$ cat config.mk
export PLATFORM = asap7
export DESIGN_NAME = pio_led_ctrl
export DESIGN_NICKNAME = d
export VERILOG_FILES = /design/src/rtl/pio_led_ctrl.sv
export SDC_FILE = /design/constraint.sdc
export NUM_CORES = 1
export LEC_CHECK = 0
export BUFFER_PORTS_ARGS = -buffer_cell BUFx2_ASAP7_75t_R
export CAP_MARGIN = 20
export CORE_UTILIZATION = 35
export CORNER = TC
export DETAILED_ROUTE_END_ITERATION = 12
export PLACE_DENSITY_LB_ADDON = 0.15
export SYNTH_ARGS = -nofsm -noshare
export SYNTH_HDL_FRONTEND = slang
export SYNTH_SLANG_ARGS = --single-unit
$ cat constraint.sdc
# times in ps, capacitances in fF
create_clock -name clk_u59 -period 640 [get_ports clk_u59]
set_clock_uncertainty 15 [all_clocks]
set_input_delay 32 -clock clk_u59 [delete_from_list [all_inputs] [get_ports clk_u59]]
set_output_delay 32 -clock clk_u59 [all_outputs]
set_load 1 [all_outputs]
$ cat src/rtl/pio_led_ctrl.sv
// pio_led_ctrl: LED pattern engine (static / blink / chase / PWM dim) driven by the host PIO export.
// Build option: define PIO_LED_PWM_EN to make mode 11 a PWM dimmer; otherwise mode 11 decodes as static.
module pio_led_ctrl #(
   parameter int unsigned TICK_DIV = 25_000_000,
   parameter int unsigned PWM_BITS = 6
) (
   input  logic       clk_u59,
   input  logic       rst_n,
   input  logic [7:0] pio_value,
   output logic [7:0] leds,
   output logic       mode_chg
);

   // mode | meaning
   // 00   | STATIC: pattern bits shown directly
   // 01   | BLINK : pattern toggles on/off every tick
   // 10   | CHASE : single lit LED walks 0..7 every tick
   // 11   | PWM   : all LEDs dimmed by duty (static when PWM is not built)
   typedef enum logic [1:0] {
      MODE_STATIC = 2'b00,
      MODE_BLINK  = 2'b01,
      MODE_CHASE  = 2'b10,
      MODE_PWM    = 2'b11
   } mode_e;

   localparam logic [31:0] TICK_LAST = 32'(TICK_DIV - 1);

   logic [7:0]          pio_q;
   logic [7:0]          pio_prev;
   logic [31:0]         tick_cnt;
   logic                phase;
   logic [2:0]          pos;
   logic                chg;
   logic                tick;
   mode_e               mode;
   logic [PWM_BITS-1:0] pat;
   logic [7:0]          leds_static;
   logic                phase_eff;
   logic [2:0]          pos_eff;
   logic [7:0]          leds_nxt;

   assign chg         = (pio_q != pio_prev);
   assign tick        = (tick_cnt == TICK_LAST) && !chg;
   assign mode        = mode_e'(pio_q[7:6]);
   assign pat         = pio_q[PWM_BITS-1:0];
   assign leds_static = {{(8 - PWM_BITS){1'b0}}, pat};

   // On a change the new mode is shown at once, using the values the counters are cleared to.
   assign phase_eff = chg | phase;
   assign pos_eff   = chg ? 3'd0 : pos;

`ifdef PIO_LED_PWM_EN
   logic [PWM_BITS-1:0] pwm_cnt;
   logic [PWM_BITS-1:0] pwm_eff;
   logic                pwm_on;

   assign pwm_eff = chg ? '0 : pwm_cnt;
   assign pwm_on  = (pwm_eff < pat);

   always_ff @(posedge clk_u59) begin
      if (!rst_n) begin
         pwm_cnt <= '0;
      end else if (chg) begin
         pwm_cnt <= '0;
      end else begin
         pwm_cnt <= pwm_cnt + 1'b1;
      end
   end
`endif

   always_comb begin
      leds_nxt = leds_static;
      case (mode)
         MODE_BLINK: leds_nxt = phase_eff ? leds_static : 8'h00;
         MODE_CHASE: leds_nxt = 8'h01 << pos_eff;
`ifdef PIO_LED_PWM_EN
         MODE_PWM:   leds_nxt = pwm_on ? 8'hFF : 8'h00;
`endif
         default:    leds_nxt = leds_static;
      endcase
   end

   always_ff @(posedge clk_u59) begin
      if (!rst_n) begin
         pio_q    <= 8'h00;
         pio_prev <= 8'h00;
         tick_cnt <= '0;
         phase    <= 1'b1;
         pos      <= 3'd0;
         leds     <= 8'h00;
         mode_chg <= 1'b0;
      end else begin
         pio_q    <= pio_value;
         pio_prev <= pio_q;
         leds     <= leds_nxt;
         mode_chg <= chg;

         if (chg || tick) begin
            tick_cnt <= '0;
         end else begin
            tick_cnt <= tick_cnt + 32'd1;
         end

         if (chg) begin
            phase <= 1'b1;
         end else if (tick && mode == MODE_BLINK) begin
            phase <= ~phase;
         end

         if (chg) begin
            pos <= 3'd0;
         end else if (tick && mode == MODE_CHASE) begin
            pos <= pos + 3'd1;
         end
      end
   end

endmodule

==> qor.yml, run 1 <==
drt:
  routed_wl_um: 588
  route.m4.wl_um: 32
  wl_m3_um: 261
  drt_iter0_drc: 53
  wl_m2_um: 270
  vias_per_cell: 6.01
  dr_total_vias: 2391
  drt_first_pass_iters: 3
  final_antenna_net_count: 0
  post_drt_wl_per_cell_um: 1.48
  drc: 0
final_layout:
  register_area_um2: 17.8
  layout_commonest_cell: "DFFHQNx1"
  fillers: 534
  insertedDiodeCount: 0
  multi_input_area_um2: 18.3
  syn_to_final_growth_pct: 18.6
  final_cell_mix: "DFFHQNx1 (61), BUFx2 (53), AND2x2 (28), INVx1 (27), AND3x1 (25)"
  drive_gt1_share_pct: 38.8
  finalNetCount: 327
floorplanning:
  start_util_pct: 35.7
  die_x_um: 12.4
  rows: 38
  die_area_um2: 154
  core-area_um2: 106
  die_y_um: 12.4
  ios: 19
placed_design:
  dp_hpwl_um: 415
  place.gp.congestion: 0.510
  io_buffer_count: 18
  preCtsSetupSlack_ps: 271
critical_path:
  critPathSlowestCell: "DFFHQNx1"
  path_class: "register to register"
  crit_chain: "OR5x1 > OR2x6 > OR3x2 > OA21x2 > OA211x2"
  arrival_ps: 422
  worst-path-buf-inv: 0
  rr_startpoint: "tick_cnt[0]"
  cp.required_ps: 684
  crit_family: "simple AND/OR/NAND/NOR gates"
  critPathLaunch: "tick_cnt[0]"
  critPathLaunchType: "register"
  cp_max_fo: 30
  end_kind: "register"
  max_stage_delay_ps: 71
timing:
  relSlewSlack_pct: 61.2
  hold_violations: 0
  rsz0062_at_grt: "no"
  holdWs_ps: 14.8
  tns_ps: 0
  final-setup-viol-count: 0
  fin_crit_sh_pct: 59.1
  min_period_ps: 378
  final_max_slew_viol_count: 0
  max_freq_ghz: 2.64
  timing.final.ws_setup_ps: 262
  tightest_slew_ps: 124
synthesis:
  avgSynthCellArea_um2: 0.140
  yosysWarnings: 1
  netlist_area_um2: 38.0
  async_flop_share_pct: 0
  synth_flop_cell: "DFFHQNx1"
  syn_inst: 272
  syn-num-nets: 282
  synth_cell_types: 27
  synth-seq-cells: 61
  ys_seq_area_share_pct: 46.8
cts:
  cts_setup_buffers: 0
  clock_path_buffers: 2
  clock_latency_ps: 64
  postCtsHoldBufs: 25
  cts_resized: 0
  cts_sinks: 61
  numCtsBuffers: 9
  clkTransAtPathRegs_ps: 35
  h-tree-depth: 3
  root_buffer: "BUFx2"
  tritoncts: "done"
min_path:
  hold_start: "rst_n"
  min_path_type: "input port to register"
global_route:
  grt_pass1_wl_um: 1030
  gr-total-overflow: 0
  grt_use_total_pct: 5.19
  grt_pass1_vias: 2334
  grt_max_degree: 31
status:
  status: "finished clean"
run:
  drv_cap: 0
pwr:
  peakVddDrop_v: 0.00178
  leakage_uw: 0.0394
  power_density_nw_per_um2: 5390
tightest hold or removal path, stage by stage:
cell	delay (ps)
BUFx2	15
BUFx2	35
AND2x2	30
power breakdown:
part | internal [µW] | leakage, µW | switching (µW)
sequential | 114 | 0.0135 | 1.23
clock | 72.2 | 0.00340 | 43.4
combinational | 7.44 | 0.0225 | 4.98
final cells by class:
type / count / share of cell area [%]
Multi-Input combinational cell: 175 / 40.6
Sequential cell: 61 / 39.5
Timing Repair Buffer: 43 / 6.95
Clock buffer: 15 / 5.24
Tap cell: 76 / 4.92
Inverter: 27 / 2.62
Clock inverter: 1 / 0.226
through the flow:
| stage | instances | total power (µW) | util, % | area (µm²) |
|---|---|---|---|---|
| 2_1_floorplan | 272 | 128 | - | 38.0 |
| 3_3_place_gp | 357 | 130 | 38.3 | 40.8 |
| 3_5_place_dp | 357 | 130 | 38.3 | 40.8 |
| 4_1_cts | 398 | 244 | 42.4 | 45.1 |
| 5_1_grt | 398 | 249 | 42.4 | 45.1 |
| 6_report | 398 | 243 | 42.4 | 45.1 |
routing by layer:
| layer | share of wire (%) | global-route usage (%) | up-vias |
|---|---|---|---|
| M2 | 46 | 12.0 | 1271 |
| M7 | 0 | 0 | - |
| M6 | 0 | 0 | 0 |
| M3 | 44 | 9.35 | 72 |
| M4 | 5.4 | 1.71 | 23 |
| M1 | - | - | 1025 |
| M5 | 3.9 | 2.53 | 0 |
kinds of logic after synthesis:
family | Yosys count | synth area share (%)
AND/OR/NAND/NOR | 128 | 31.2
flip-flops | 61 | 46.8
buffers and inverters | 36 | 5.10
AO/OA/AOI/OAI | 32 | 10.6
XOR/XNOR | 15 | 6.33
registers in the layout (all words and copies together) (netlist names):
register,cells
phase,1
pio_prev,8
mode_chg,1
pio_q,8
pos,3
leds,8
tick_cnt,32
Yosys cell counts, drive strengths merged (2+ instances only):
master | n | area, µm²
OAI21 | 12 | 1.40
OA21 | 4 | 0.408
OA31 | 4 | 0.875
XNOR2 | 8 | 1.28
OR2 | 8 | 0.787
INV | 27 | 1.18
AO21 | 2 | 0.175
OR5 | 2 | 0.233
AND2 | 28 | 2.45
OR4 | 11 | 1.12
DFFHQN | 61 | 17.8
NAND2 | 18 | 1.57
OR3 | 20 | 1.76
OA211 | 6 | 0.700
AO32 | 4 | 0.467
AND3 | 25 | 2.19
XOR2 | 7 | 1.12
BUF | 9 | 0.758
AND4 | 12 | 1.22
final timing paths:
kind | end | slack, ps | cells after the start
worst min-delay path | pio_prev[2] | 15 | 3
worst max register to register | tick_cnt[23] | 262 | 5
worst min register to register | tick_cnt[4] | 51 | 2
worst max-delay path | tick_cnt[23] | 262 | 5
Note: power is estimated with default switching activity, not from simulation.
==> run 2: changes to the inputs <==
--- a/config.mk
+++ b/config.mk
@@ -5,6 +5,7 @@
 export SDC_FILE = /design/constraint.sdc
 export NUM_CORES = 1
 export LEC_CHECK = 0
+export ABC_AREA = 1
 export BUFFER_PORTS_ARGS = -buffer_cell BUFx2_ASAP7_75t_R
 export CAP_MARGIN = 20
 export CORE_UTILIZATION = 35
==> constraint.sdc (replaced) <==
# times in ps, capacitances in fF
create_clock -name clk_u59 -period 350 [get_ports clk_u59]
set_clock_uncertainty 15 [all_clocks]
set_input_delay 17.5 -clock clk_u59 [delete_from_list [all_inputs] [get_ports clk_u59]]
set_output_delay 17.5 -clock clk_u59 [all_outputs]
set_load 1 [all_outputs]
==> qor.yml, run 2 <==
synthesis:
  yosysWarnings: 1
  async_flop_share_pct: 0
  synth.top_cell.area_share_pct: 39.5
  syn-num-nets: 362
  yosysTopAreaCell: "DFFHQNx1"
  synth-seq-cells: 61
  netlist_area_um2: 45.0
  synth_common_cells: "DFFHQNx1 (61), NOR2x1 (56), INVx1 (50)"
  synth.area.top_cells: "DFFHQNx1 (39%), NOR2x1 (11%), NAND2x1 (8.4%)"
  synth_flop_cell: "DFFHQNx1"
  synth_cell_types: 28
  syn_inst: 352
  avgSynthCellArea_um2: 0.128
  synth.most_common_cell: "DFFHQNx1"
  ys_seq_area_share_pct: 39.5
critical_path:
  max_stage_delay_ps: 67
  cp_max_fo: 13
  cp.required_ps: 392
  critPathLaunch: "pio_q[5]"
  crit_family: "simple AND/OR/NAND/NOR gates"
  crit_chain: "XOR2x2 > NOR2x1 > NAND2x1 > NOR2x2 > NAND2x2 > NOR2x2 > BUFx3 > OA21x2"
  timing.rr.end: "tick_cnt[6]"
  crit_end: "tick_cnt[6]"
  reg2regPathDepth: 8
  rrSetupSlack_ps: 24
  arrival_ps: 368
  rr_startpoint: "pio_q[5]"
  critPathLaunchType: "register"
  critPathSlowestCell: "DFFHQNx1"
  critPathMostFrequentCell: "NOR2x2"
  worst-path-buf-inv: 1
  cp.depth: 8
  end_kind: "register"
  path_class: "register to register"
pwr:
  peakVddDrop_v: 0.00276
  leakage_uw: 0.0422
  power_density_nw_per_um2: 7480
floorplanning:
  ios: 19
  die_x_um: 13.3
  die_y_um: 13.3
  core-area_um2: 125
  start_util_pct: 36.0
  die_area_um2: 178
  rows: 41
final_layout:
  finalNetCount: 418
  layout_commonest_cell: "DFFHQNx1"
  drive_gt1_share_pct: 28.2
  fillers: 677
  insertedDiodeCount: 0
  final_cell_mix: "DFFHQNx1 (61), NOR2x1 (56), INVx1 (50), NAND2x1 (43), BUFx2 (43)"
  final_area_um2: 52.2
  syn_to_final_growth_pct: 15.8
  regMostFlops: "tick_cnt"
  largest_reg_flops: 32
drt:
  dr_total_vias: 2768
  drc: 0
  final_antenna_net_count: 0
  routed_wl_um: 716
  drt_iter0_drc: 71
  post_drt_wl_per_cell_um: 1.45
  vias_per_cell: 5.60
  drt_first_pass_iters: 2
min_path:
  min_path_type: "input port to register"
cts:
  tritoncts: "done"
  numCtsBuffers: 9
  cts_resized: 0
  clock_path_buffers: 2
  root_buffer: "BUFx4"
  clock_latency_ps: 62
  cts_sinks: 61
  h-tree-depth: 3
  clkTransAtPathRegs_ps: 21
  cts_setup_buffers: 0
timing:
  hold_violations: 0
  fin_crit_sh_pct: 93.1
  min_period_ps: 326
  tns_ps: 0
  tightest_slew_ps: 66.0
  max_freq_ghz: 3.07
  rsz0062_at_grt: "no"
  final_max_slew_viol_count: 0
  final-setup-viol-count: 0
  relSlewSlack_pct: 79.4
status:
  status: "finished clean"
placed_design:
  dpl-instance-area_um2: 48.8
  io_buffer_count: 18
  dp_hpwl_um: 557
  place.gp.congestion: 0.518
global_route:
  grt_pass1_vias: 2756
  grt_use_total_pct: 5.50
  gr-total-overflow: 0
  grt_max_degree: 14
  grt_pass1_wl_um: 1230
run:
  drv_cap: 0
[run 2: cell types whose count changed in the layout (fill, tap and decap cells not counted), sizes merged, moves of 6 or more]
cell / before / now
AND3: 25 / 31
AO21: 2 / 9
INV: 28 / 54
NOR2: 1 / 60
AND4: 12 / 2
OR2: 8 / 1
AOI21: 0 / 9
OR3: 20 / 5
OR4: 11 / 0
NAND2: 18 / 48
OA211: 6 / 0
[run 2: where the power goes]
| part | total (µW) | switching [µW] | internal (µW) |
|---|---|---|---|
| combinational | 32.0 | 14.4 | 17.5 |
| sequential | 212 | 3.19 | 209 |
| clock | 146 | 74.6 | 71.7 |
[run 2: tightest hold or removal path: cells and delay by family]
kind          cells  cell delay, ps
buf+inv           4              65
simple gates      1              17
[run 2: worst min-delay path by stage]
stage	from	endpoint	depth (start not counted)
6_report	pio_value[2]	pio_q[2]	5
5_1_grt	pio_value[6]	pio_q[6]	5
4_1_cts	pio_value[0]	pio_q[0]	5
3_5_place_dp	pio_value[2]	pio_q[2]	2
3_3_place_gp	pio_value[0]	pio_q[0]	2
2_1_floorplan	pio_value[0]	pio_q[0]	1
[run 2: kinds of logic (layout without fill, tap and decap cells)]
family / after synthesis / after routing / share of synthesized area (%)
compound gates: 34 / 34 / 8.77
buf+inv: 55 / 115 / 6.22
simple gates: 185 / 185 / 39.4
flops: 61 / 61 / 39.5
xor+xnor: 17 / 17 / 6.09
[run 2: timing repair]
action	CTS	global route
endpoints found under the setup margin	0	0
endpoints found under the hold margin	11	0
hold buffers	25	0
[run 2: area by class of cell]
type / count / area, µm² / share of cell area [%]
multi-input cells: 236 / 24.5 / 46.9
flip-flops and latches: 61 / 17.8 / 34.1
repair buffers: 49 / 3.66 / 7.02
well taps: 82 / 2.39 / 4.58
inverters: 51 / 2.29 / 4.39
clock buffers: 12 / 1.36 / 2.60
clock inverters: 3 / 0.219 / 0.419
[run 2: through the flow]
| step | hold slack (ps) | power, µW | utilization (%) | cells | setup slack (ps) |
|---|---|---|---|---|---|
| after floorplan | 8.55 | 243 | - | 352 | 57.5 |
| after global placement | 25.1 | 248 | 39.0 | 454 | 31.2 |
| after detailed placement | 25.2 | 248 | 39.0 | 454 | 26.3 |
| after CTS | 5.21 | 394 | 41.7 | 494 | 27.6 |
| after global routing | 3.61 | 402 | 41.7 | 494 | 8.70 |
| final | 8.19 | 390 | 41.7 | 494 | 24.3 |
[run 2: metal layers]
metal	vias up	share of wire, %	GRT usage (%)	wire [µm]
M4	23	4.6	1.72	33
M7	-	0	0	0
M3	76	42	9.33	301
M1	1216	-	-	-
M6	0	0	0	0
M2	1453	50	13.5	355
M5	0	3.6	2.76	26
==> run 3: changes to the inputs <==
--- a/config.mk
+++ b/config.mk
@@ -8,7 +8,7 @@
 export ABC_AREA = 1
 export BUFFER_PORTS_ARGS = -buffer_cell BUFx2_ASAP7_75t_R
 export CAP_MARGIN = 20
-export CORE_UTILIZATION = 35
+export CORE_UTILIZATION = 48
 export CORNER = TC
 export DETAILED_ROUTE_END_ITERATION = 12
 export PLACE_DENSITY_LB_ADDON = 0.15
==> qor.yml, run 3 (synthesized netlist as in run 2, its figures left out) <==
floorplanning:
  start_util_pct: 49.6
  rows: 35
  die_y_um: 11.7
  ios: 19
  die_x_um: 11.7
  die_area_um2: 137
  core-area_um2: 90.8
final_layout:
  insertedDiodeCount: 0
  syn_to_final_growth_pct: 16.6
  final_cells: 486
  largest_reg_flops: 32
  layout_commonest_cell: "DFFHQNx1"
  drive_gt1_share_pct: 28.8
  finalNetCount: 421
  regMostFlops: "tick_cnt"
  fillers: 497
  final_cell_mix: "DFFHQNx1 (61), NOR2x1 (56), BUFx2 (56), INVx1 (50), NAND2x1 (43)"
placed_design:
  dp_hpwl_um: 529
  preCtsSetupSlack_ps: 30.4
  io_buffer_count: 18
  post-place-cells: 443
  place.gp.congestion: 0.530
pwr:
  totalPowerFinal_uw: 425
  p_sw_uw: 92.4
  seqPwrFrac_pct: 49.6
  peakVddDrop_v: 0.00271
  internal-power_uw: 332
  pwr-share-comb_pct: 7.5
  p_clk_share_pct: 42.8
  sw_frac_of_total_pct: 21.7
  leakage_uw: 0.0434
  power_density_nw_per_um2: 8090
timing:
  relSlewSlack_pct: 64.2
  timing.final.ws_setup_ps: 25.6
  min_period_ps: 324
  final_max_slew_viol_count: 0
  holdWs_ps: 4.44
  tns_ps: 0
  tightest_slew_ps: 115
  max_freq_ghz: 3.08
  fin_crit_sh_pct: 92.7
  final-setup-viol-count: 0
  hold_violations: 0
  rsz0062_at_grt: "no"
drt:
  drt_iter0_drc: 39
  dr_total_vias: 2772
  post_drt_wl_per_cell_um: 1.40
  drt_first_pass_iters: 3
  vias_per_cell: 5.70
  final_antenna_net_count: 0
  drc: 0
  routed_wl_um: 681
critical_path:
  critPathLaunchType: "register"
  path_class: "register to register"
  cp_max_fo: 13
  end_kind: "register"
  cp.required_ps: 395
  arrival_ps: 370
global_route:
  gr-total-overflow: 0
  grt_use_total_pct: 6.54
  grt_busiest_layer: "M2"
  grt_pass1_wl_um: 1160
  m4_usage_pct: 2.04
  gr-usage-m3_pct: 11.9
  grt_max_degree: 14
  grt_use_m2_pct: 15.8
  grt_pass1_vias: 2682
cts:
  cts_setup_buffers: 0
  clkTransAtPathRegs_ps: 34
  clock_path_buffers: 2
  tritoncts: "done"
  h-tree-depth: 3
  cts_sinks: 61
  cts_resized: 0
  clock_latency_ps: 62
  root_buffer: "BUFx2"
  numCtsBuffers: 9
run:
  drv_cap: 0
status:
  status: "finished clean"
min_path:
  min_path_type: "input port to register"
-- run 3: final cells by class --
type                    instances  area (µm²)  area share (%)
flip-flops and latches         61        17.8            33.9
multi-input cells             236        24.5            46.6
inverters                      51        2.29            4.36
clock buffers                  16        2.06            3.91
well taps                      70        2.04            3.89
repair buffers                 52        3.89            7.41
-- run 3: worst paths after layout --
check / slack, ps / end / start / cells after the start
worst max-delay path: 26 / tick_cnt[24] / pio_q[5] / 9
worst min register to register: 36 / phase / phase / 1
worst max register to register: 26 / tick_cnt[24] / pio_q[5] / 9
worst min-delay path: 4 / pio_q[6] / pio_value[6] / 5
-- run 3: stage by stage --
step	util, %	area, µm²
final	57.8	52.5
after global routing	57.8	52.5
after CTS	57.7	52.4
after detailed placement	53.4	48.5
after global placement	53.4	48.5
after floorplan	-	45.0
-- run 3: routing by layer --
layer,vias up,wire length (µm)
M1,1222,-
M2,1460,321
M3,73,308
M4,17,33
M5,0,16
M6,0,0
M7,-,0
-- run 3: what timing repair did --
item | 4_1_cts | 5_1_grt
hold endpoints to repair | 13 | 2
hold buffers | 25 | 2
endpoints found under the setup margin | 0 | 0
-- run 3: power groups by stage --
stage / logic (µW) / clock network [µW] / registers (µW)
finish: 32.0 / 182 / 211
global route: 33.7 / 189 / 211
CTS: 31.9 / 183 / 211
detailed placement: 27.2 / 0 / 220
global placement: 27.1 / 0 / 220
floorplan: 23.0 / 0 / 220
-- run 3: critical path: stages, from the launching register on --
cell      delay [ps]
DFFHQNx1          69
XOR2x2            42
NOR2x1            14
NAND2x1           18
NOR2x2            25
NAND2x2           30
NOR2x2            41
INVx5             27
NOR2x1            14
AND2x2            21
